[config.mk]
export PLATFORM = asap7
export DESIGN_NAME = mc_main_ctl
export DESIGN_NICKNAME = d
export VERILOG_FILES = /design/src/rtl/mc_main_ctl.sv
export SDC_FILE = /design/constraint.sdc
export NUM_CORES = 1
export LEC_CHECK = 0
export BUFFER_PORTS_ARGS = -buffer_cell BUFx2_ASAP7_75t_R
export CAP_MARGIN = 0
export CORE_ASPECT_RATIO = 0.8
export CORE_UTILIZATION = 55
export CORNER = WC
export DETAILED_ROUTE_END_ITERATION = 12
export GPL_TIMING_DRIVEN = 0
export HOLD_SLACK_MARGIN = 12.0
export PLACE_DENSITY_LB_ADDON = 0.15
export SLEW_MARGIN = 5
export SYNTH_ARGS = -nofsm -noshare
export SYNTH_HDL_FRONTEND = slang
export SYNTH_SLANG_ARGS = --single-unit
[constraint.sdc]
# times in ps, capacitances in fF
create_clock -name clk -period 732 [get_ports clk]
set_input_delay 36.6 -clock clk [delete_from_list [all_inputs] [get_ports clk]]
set_output_delay 36.6 -clock clk [all_outputs]
set_load 1 [all_outputs]
[src/rtl/mc_main_ctl.sv]
// Multicycle main control FSM for the MIPS core: sequences PC, IR, ALU and the
// shared memory port, with a mem_ready stall and a watchdog on hung accesses.
module mc_main_ctl #(
  parameter int WAIT_LIMIT = 255,
  parameter int CNT_W      = 8
) (
  input  logic       clk,
  input  logic       reset,
  input  logic [5:0] opcode,
  input  logic       mem_ready,
  output logic       pcwrite,
  output logic       pcwritecond,
  output logic       iord,
  output logic       memread,
  output logic       memwrite,
  output logic       memtoreg,
  output logic       irwrite,
  output logic [1:0] pcsource,
  output logic [1:0] aluop,
  output logic       alusrca,
  output logic [1:0] alusrcb,
  output logic       regwrite,
  output logic       regdst,
  output logic [3:0] state,
  output logic       illegal_op,
  output logic       mem_timeout
);

  typedef enum logic [3:0] {
    S_FETCH  = 4'd0,
    S_DECODE = 4'd1,
    S_MEMADR = 4'd2,
    S_MEMRD  = 4'd3,
    S_MEMWB  = 4'd4,
    S_MEMWR  = 4'd5,
    S_EXEC   = 4'd6,
    S_ALUWB  = 4'd7,
    S_BRANCH = 4'd8,
    S_JUMP   = 4'd9,
    S_ADDIEX = 4'd10,
    S_ADDIWB = 4'd11
  } state_e;

  localparam logic [CNT_W-1:0] LIMIT_M1 = CNT_W'(WAIT_LIMIT - 1);

  state_e           state_q, state_d;
  logic [CNT_W-1:0] cnt_q, cnt_d;

  logic       pcwrite_c, pcwritecond_c, iord_c, memread_c, memwrite_c;
  logic       memtoreg_c, irwrite_c, alusrca_c, regwrite_c, regdst_c;
  logic [1:0] pcsource_c, aluop_c, alusrcb_c;
  logic       illegal_c, timeout_c, mem_state, limit_hit;

  always_comb begin
    pcwrite_c     = 1'b0;
    pcwritecond_c = 1'b0;
    iord_c        = 1'b0;
    memread_c     = 1'b0;
    memwrite_c    = 1'b0;
    memtoreg_c    = 1'b0;
    irwrite_c     = 1'b0;
    alusrca_c     = 1'b0;
    regwrite_c    = 1'b0;
    regdst_c      = 1'b0;
    pcsource_c    = 2'b00;
    aluop_c       = 2'b00;
    alusrcb_c     = 2'b00;
    illegal_c     = 1'b0;
    timeout_c     = 1'b0;
    state_d       = S_FETCH;

    mem_state = (state_q == S_FETCH) || (state_q == S_MEMRD) || (state_q == S_MEMWR);
    limit_hit = mem_state && !mem_ready && (cnt_q == LIMIT_M1);

    case (state_q)
      S_FETCH: begin
        memread_c = 1'b1;
        alusrcb_c = 2'b01;
        irwrite_c = mem_ready;
        pcwrite_c = mem_ready;
        state_d   = mem_ready ? S_DECODE : S_FETCH;
      end
      S_DECODE: begin
        alusrcb_c = 2'b11;
        case (opcode)
          6'd0:         state_d = S_EXEC;
          6'd35, 6'd43: state_d = S_MEMADR;
          6'd4:         state_d = S_BRANCH;
          6'd2:         state_d = S_JUMP;
          6'd8:         state_d = S_ADDIEX;
          default:      illegal_c = 1'b1;
        endcase
      end
      S_MEMADR, S_ADDIEX: begin
        alusrca_c = 1'b1;
        alusrcb_c = 2'b10;
        if (state_q == S_ADDIEX) state_d = S_ADDIWB;
        else                     state_d = (opcode == 6'd43) ? S_MEMWR : S_MEMRD;
      end
      S_MEMRD: begin
        memread_c = 1'b1;
        iord_c    = 1'b1;
        state_d   = mem_ready ? S_MEMWB : S_MEMRD;
      end
      S_MEMWR: begin
        memwrite_c = 1'b1;
        iord_c     = 1'b1;
        state_d    = mem_ready ? S_FETCH : S_MEMWR;
      end
      S_MEMWB: begin
        regwrite_c = 1'b1;
        memtoreg_c = 1'b1;
      end
      S_EXEC: begin
        alusrca_c = 1'b1;
        aluop_c   = 2'b10;
        state_d   = S_ALUWB;
      end
      S_ALUWB: begin
        regwrite_c = 1'b1;
        regdst_c   = 1'b1;
      end
      S_ADDIWB: regwrite_c = 1'b1;
      S_BRANCH: begin
        alusrca_c     = 1'b1;
        aluop_c       = 2'b01;
        pcwritecond_c = 1'b1;
        pcsource_c    = 2'b01;
      end
      S_JUMP: begin
        pcwrite_c  = 1'b1;
        pcsource_c = 2'b10;
      end
      default: ;
    endcase

    // A hung access abandons the current step and restarts at FETCH.
    if (limit_hit) begin
      timeout_c = 1'b1;
      state_d   = S_FETCH;
    end

    if (!mem_state || mem_ready || limit_hit || (state_d != state_q)) cnt_d = '0;
    else                                                              cnt_d = cnt_q + CNT_W'(1);
  end

  always_ff @(posedge clk) begin
    if (reset) begin
      state_q <= S_FETCH;
      cnt_q   <= '0;
    end else begin
      state_q <= state_d;
      cnt_q   <= cnt_d;
    end
  end

  // Every output, including the debug state, reads 0 while reset is held.
  assign pcwrite     = pcwrite_c     & ~reset;
  assign pcwritecond = pcwritecond_c & ~reset;
  assign iord        = iord_c        & ~reset;
  assign memread     = memread_c     & ~reset;
  assign memwrite    = memwrite_c    & ~reset;
  assign memtoreg    = memtoreg_c    & ~reset;
  assign irwrite     = irwrite_c     & ~reset;
  assign alusrca     = alusrca_c     & ~reset;
  assign regwrite    = regwrite_c    & ~reset;
  assign regdst      = regdst_c      & ~reset;
  assign pcsource    = reset ? 2'b00 : pcsource_c;
  assign aluop       = reset ? 2'b00 : aluop_c;
  assign alusrcb     = reset ? 2'b00 : alusrcb_c;
  assign state       = reset ? 4'd0  : state_q;
  assign illegal_op  = illegal_c     & ~reset;
  assign mem_timeout = timeout_c     & ~reset;

endmodule

==> results of run 1 <==
==> Yosys cell counts, types with 3 or more instances <==
| library cell | n | area, um2 |
|---|---|---|
| OR2x2 | 5 | 0.437 |
| AND3x1 | 13 | 1.14 |
| INVx1 | 11 | 0.481 |
| AND2x2 | 9 | 0.787 |
| OA211x2 | 4 | 0.467 |
| AND4x1 | 4 | 0.408 |
| NAND2x1 | 8 | 0.700 |
| BUFx2 | 7 | 0.510 |
| NOR2x1 | 10 | 0.875 |
| AO21x1 | 3 | 0.262 |
| OR4x1 | 5 | 0.510 |
| OA21x2 | 6 | 0.612 |
| OR3x1 | 6 | 0.525 |
| AND3x2 | 4 | 0.408 |
| OA31x2 | 4 | 0.875 |
| DFFHQNx1 | 12 | 3.50 |
==> tightest hold or removal path, delay by kind of cell <==
kind,cells,cell delay (ps)
compound gates,1,14
buf+inv,1,23
simple gates,1,34
==> final cells by class <==
| class | count | area (um2) | area share (%) |
|---|---|---|---|
| multi-input combinational | 100 | 10.8 | 56.6 |
| sequential | 12 | 3.50 | 18.3 |
| timing repair buffer | 29 | 2.11 | 11.0 |
| tap | 34 | 0.991 | 5.18 |
| buffer | 11 | 0.948 | 4.95 |
| inverter | 12 | 0.539 | 2.82 |
| clock buffer | 3 | 0.219 | 1.14 |
==> layer usage <==
layer / vias up / GRT usage (%) / share of wire (%)
M7: - / 0 / 0
M6: 0 / 0 / 0
M5: 0 / 1.63 / 4.6
M4: 30 / 3.33 / 9.5
M3: 88 / 14.5 / 48
M2: 693 / 14.7 / 37
M1: 537 / - / -
==> where the power goes <==
group	switching (mW)	internal (mW)
Sequential	0.000314	0.0157
Clock	0.00453	0.00328
Combinational	0.00499	0.00481
Total	0.00983	0.0238
==> kinds of logic after synthesis <==
kind of cell / synth area share (%)
and+or+nand+nor: 45.5
buffers and inverters: 9.40
AOI/OAI and AO/OA: 17.7
DFF: 22.1
xor gates and xnor gates: 5.25
==> sequential cells by signal, summed over array words and instances (netlist names) <==
signal and flops:
cnt_q 8, state_q 4
==> per-stage QoR <==
| step | power [mW] | setup slack, ps | util, % | hold WS [ps] |
|---|---|---|---|---|
| CTS | 0.0339 | 290 | 70.2 | 25.6 |
| floorplan | 0.0241 | 403 | - | 60.7 |
| global route | 0.0350 | 275 | 70.2 | 27.1 |
| detailed placement | 0.0266 | 362 | 69.4 | 93.2 |
| global placement | 0.0265 | 363 | 69.4 | 92.4 |
| finish | 0.0339 | 290 | 70.2 | 26.1 |
==> path summary, 6_finish.rpt <==
| path | start | end | depth (start not counted) |
|---|---|---|---|
| worst max-delay path | state_q[0] | memread | 5 |
| worst min register to register | cnt_q[6] | cnt_q[6] | 2 |
| worst min-delay path | opcode[4] | state_q[3] | 3 |
| worst max register to register | state_q[0] | cnt_q[3] | 5 |
==> run metrics, run 1 <==
sequential share of the synthesized area=22.1%; share of layout cells above drive strength 1=49.7%; # hold bufs at CTS=0; Reg clk slew, reported paths=32 ps; Residual DRC=0; Synth Cell Area=15.8 um2; Top delay family on crit path=buffers and inverters; Reg2Reg Setup Slack=roughly 380 ps; Setup CP Type=flip-flop to output port; post-DR vias/cell=between 6 and 7; largest net degree at the start of global routing=11; CP bufs+invs=3; Root Buffer=BUFx2; I/O pin count=31; Mean Syn Cell Area=0.117 um2; PortBufs=29; Fill cells=152; H-tree Lvls=1; Finished Cell Area=19.1 um2; Die Area=54.3 um2; Final #Nets=178; Yosys reg bits=12; core area=27.3 um2; crit path launch type=flip-flop; Non-Filler Instances=201; endpoints failing hold=0; Lkg Pwr=268 nW; Tcrit/Tclk final=60.4%; post-route setup TNS=0 ps; row cnt=17; HP Class=primary input to flip-flop; area delta synth->final=21.0%; CP max stage cell=DFFHQNx1; first-pass GRT wire length=494 um; ys flop type=DFFHQNx1; Starting Density=approximately 58%; drt total wl=roughly 310 um; Async S/R FF share, synth=0%; worst-margin pin slew=85.5 ps; Pre-Repair DR Iteration Count=2; WL M2=114 um; relative slew slack=73.3%; overflow left after global routing=0; CP Data Arrival Time=a little over 400 ps; Initial DRC Count=12; Post-DP Area=18.9 um2; diode count=0; # resized after CTS=0; Synth Warn #=1; Setup-failing EPs final=0; antenna viol nets, final=0; M4 WL post-DR=29 um; Setup crit end kind=output port; Post-Synthesis Cells=135; vias in the first global route=1203; delay of the slowest critical-path stage=84 ps; Die Y=about 7 um; FMAX=2.26 GHz; total track usage=7.05%; CTS tree=built; most common cell after layout, fill and taps aside=BUFx2; syn_nets=144; Routed WL per cell=1.52 um; Clock Skews=3.88 ps; CP cell instances=BUFx2 -> BUFx2 -> NAND2x1 -> AND5x1 -> BUFx2; Worst Path Max Fanout=10; hpwl dp=251 um; Placed Cells=198; cts bufs inserted=3; wire length on M3=147 um; Setup Fix Bufs, Post-CTS=0; vias=1348; clock buffer depth=2; status=finished clean; commonest non-fill, non-tap cells in the layout=BUFx2 (39), AND3x1 (13), DFFHQNx1 (12); RSZ-0062 raised after global routing=false; Yosys cell types=34; crit-path most repeated cell=BUFx2; CP required=about 700 ps; post-layout minimum cycle time=442 ps; routability cong.=0.472; pwr dens=around 1800 mW/mm2; peak supply drop=approximately 0.00054 V; DIE WIDTH=8.00 um; Pins Over Slew Limit=0; Clk Latency, worst-skew pair=between 50 and 60 ps; CTS Sinks=12; max cap viols=0
No activity file was read; power rests on OpenSTA's default activity.
==> run 2: changes to the inputs <==
Settings changed: CORE_UTILIZATION 55 to 48.
Clock period 732 ps to 370 ps, I/O delays scaled along.
==> run 2 against run 1 <==
  * The flow now finishes with violations (setup timing)
  * Global-route usage increased by 0.73 points
  * Final cell count increased by 16%
  * Sequential cell count unchanged
  * Critical path type unchanged
  * Largest cell class unchanged
  * Highest routed layer unchanged
==> run metrics, run 2 (synthesis gave the netlist of run 1 again) <==
Top reg by flops=cnt_q; Die Y=7.13 um (+5.0%); core area=31.0 um2 (+14%); CTS tree=built; FMAX=~2.6 GHz; RR Endpoint=cnt_q[3]; failing checks=setup timing; Fill cells=172 (+13%); total track usage=7.78% (+0.73 points); largest net degree at the start of global routing=11 (unchanged); PortBufs=29 (unchanged); Final #Nets=208 (+17%); vias in the first global route=1407 (+17%); overflow left after global routing=0 (unchanged); vias=1506 (+12%); Setup crit end kind=output port; footprint of the multi-input gates=11.1 um2 (+2.0%); first-pass GRT wire length=593 um (+20%); worst-margin pin slew=98.1 ps (+12.6 ps); post-route setup TNS=-114 ps (-114 ps); wire length on M3=191 um (+30%); diode count=0 (unchanged); Setup CP Type=flip-flop to output port; Routed WL per cell=1.61 um (+6.0%); peak supply drop=0.00133 V (+150%); Worst Hold End=state_q[0]; number of flip-flops in the largest register=8 (unchanged); Die Area=60.1 um2 (+10%); CP required=352 ps (-344 ps); max cap viols=0 (unchanged); Reg clk slew, reported paths=32 ps (about the same); Clk Latency, worst-skew pair=60 ps (about the same); pwr dens=3240 mW/mm2 (+83%); antenna viol nets, final=0 (unchanged); cts bufs inserted=3 (unchanged); hpwl dp=257 um (+2.2%); Non-Filler Instances=233 (+16%); routability cong.=0.510 (+8.1%); most common cell after layout, fill and taps aside=BUFx2; Lkg Pwr=339 nW (+26%); Clock Skews=3.90 ps (+0.0236 ps); status=finished with violations; FF/Latch Area=3.50 um2 (unchanged); worst r2r src=state_q[2]; DIE WIDTH=8.42 um (+5.3%); RSZ-0062 raised after global routing=true; Initial DRC Count=17 (+5); M4 WL post-DR=32 um (+10%); I/O pin count=31 (unchanged); Placed Cells=200 (+1.0%); WL M2=134 um (+18%); drt total wl=376 um (+23%); CTS Sinks=12 (unchanged); row cnt=18 (+1); Starting Density=51.1% (-6.9 points); Reg2Reg Setup Slack=-13 ps (-394 ps); Worst Path Max Fanout=4 (-6); Pins Over Slew Limit=0 (unchanged); Tcrit/Tclk final=104%; worst setup margin=-16.6 ps (-307 ps); Setup-failing EPs final=15 (+15); HP Class=primary input to flip-flop; Residual DRC=0 (unchanged); H-tree Lvls=1 (unchanged); R2R cell count=7 (+2); post-layout minimum cycle time=387 ps; Root Buffer=BUFx2; crit path launch type=flip-flop; share of layout cells above drive strength 1=61.4% (+12 points); Hold Path Cell Cnt=3 (unchanged); worst hold start=opcode[1]; area delta synth->final=39.7%; commonest non-fill, non-tap cells in the layout=BUFx2 (56), DFFHQNx1 (12), AND3x1 (11); clock buffer depth=2 (unchanged); relative slew slack=69.3% (-3.9 points); CP Data Arrival Time=368 ps (-37 ps); post-DR vias/cell=6.46 (-3.6%); Pre-Repair DR Iteration Count=2 (unchanged); Place WS=13.5 ps (-348 ps); largest registers=cnt_q: 8 flops, state_q: 4 flops; endpoints failing hold=0 (unchanged)
## run 2: changes by cell type in the layout (fill, tap and decap cells not counted), moves of 2 or more
cell / previous run / this run
INVx2: 1 / 4
BUFx4f: 0 / 2
BUFx2: 39 / 56
AND3x2: 4 / 6
NAND2x1: 8 / 6
NAND2x2: 0 / 2
AND3x1: 13 / 11
BUFx3: 2 / 10
INVx1: 11 / 8
BUFx6f: 1 / 5
## run 2: worst max-delay path by stage
| stage | startpoint | endpoint | slack [ps] | cells after the start |
|---|---|---|---|---|
| 6_report | state_q[2] | mem_timeout | -17 | 7 |
| 5_1_grt | state_q[2] | mem_timeout | -29 | 7 |
| 4_1_cts | state_q[2] | mem_timeout | -13 | 7 |
| 3_5_place_dp | state_q[0] | memread | 14 | 5 |
| 3_3_place_gp | state_q[0] | memread | 18 | 5 |
| 2_1_floorplan | state_q[0] | cnt_q[3] | 41 | 5 |
## run 2: layout make-up
class                      count  area share [%]
clock buffer                   3           0.989
buffer                        10            4.95
tap                           36            4.75
sequential                    12            15.8
timing repair buffer          60            20.8
inverter                      12            2.64
multi-input combinational    100            50.0
## run 2: repair_timing
action,CTS,global route
hold endpoints to repair,1,0
setup buffers,21,7
resized for setup,20,9
pin swaps,15,9
hold buffers,3,0
setup endpoints to repair,11,19
## run 2: power by group
part           total [mW]  leakage, nW  internal, mW  switching [mW]
Sequential         0.0317         30.8        0.0311        0.000586
Combinational      0.0243          305        0.0126          0.0113
Clock              0.0158         2.83       0.00650         0.00928
## run 2: critical path, stage by stage, from the launching register on
cell      delay [ps]
DFFHQNx1          77
BUFx3             38
BUFx6f            29
XOR2x1            36
NOR2x1            26
OR4x1             60
INVx1             15
BUFx3             25
## run 2: metrics by stage
stage	area (um2)	hold slack [ps]	utilization [%]	power [mW]
after floorplan	15.8	42.6	-	0.0474
after global placement	19.0	74.8	61.3	0.0523
after detailed placement	19.0	76.7	61.3	0.0525
after CTS	21.3	34.0	68.9	0.0700
final	22.1	32.4	71.4	0.0717
after global routing	22.1	30.7	71.4	0.0741
## run 2: per-layer routing
metal | global-route usage, % | share of wire, % | vias up
M2 | 16.7 | 36 | 783
M7 | 0 | 0 | -
M5 | 2.37 | 4.5 | 0
M4 | 2.97 | 8.5 | 23
M3 | 15.9 | 51 | 104
M1 | - | - | 596
M6 | 0 | 0 | 0
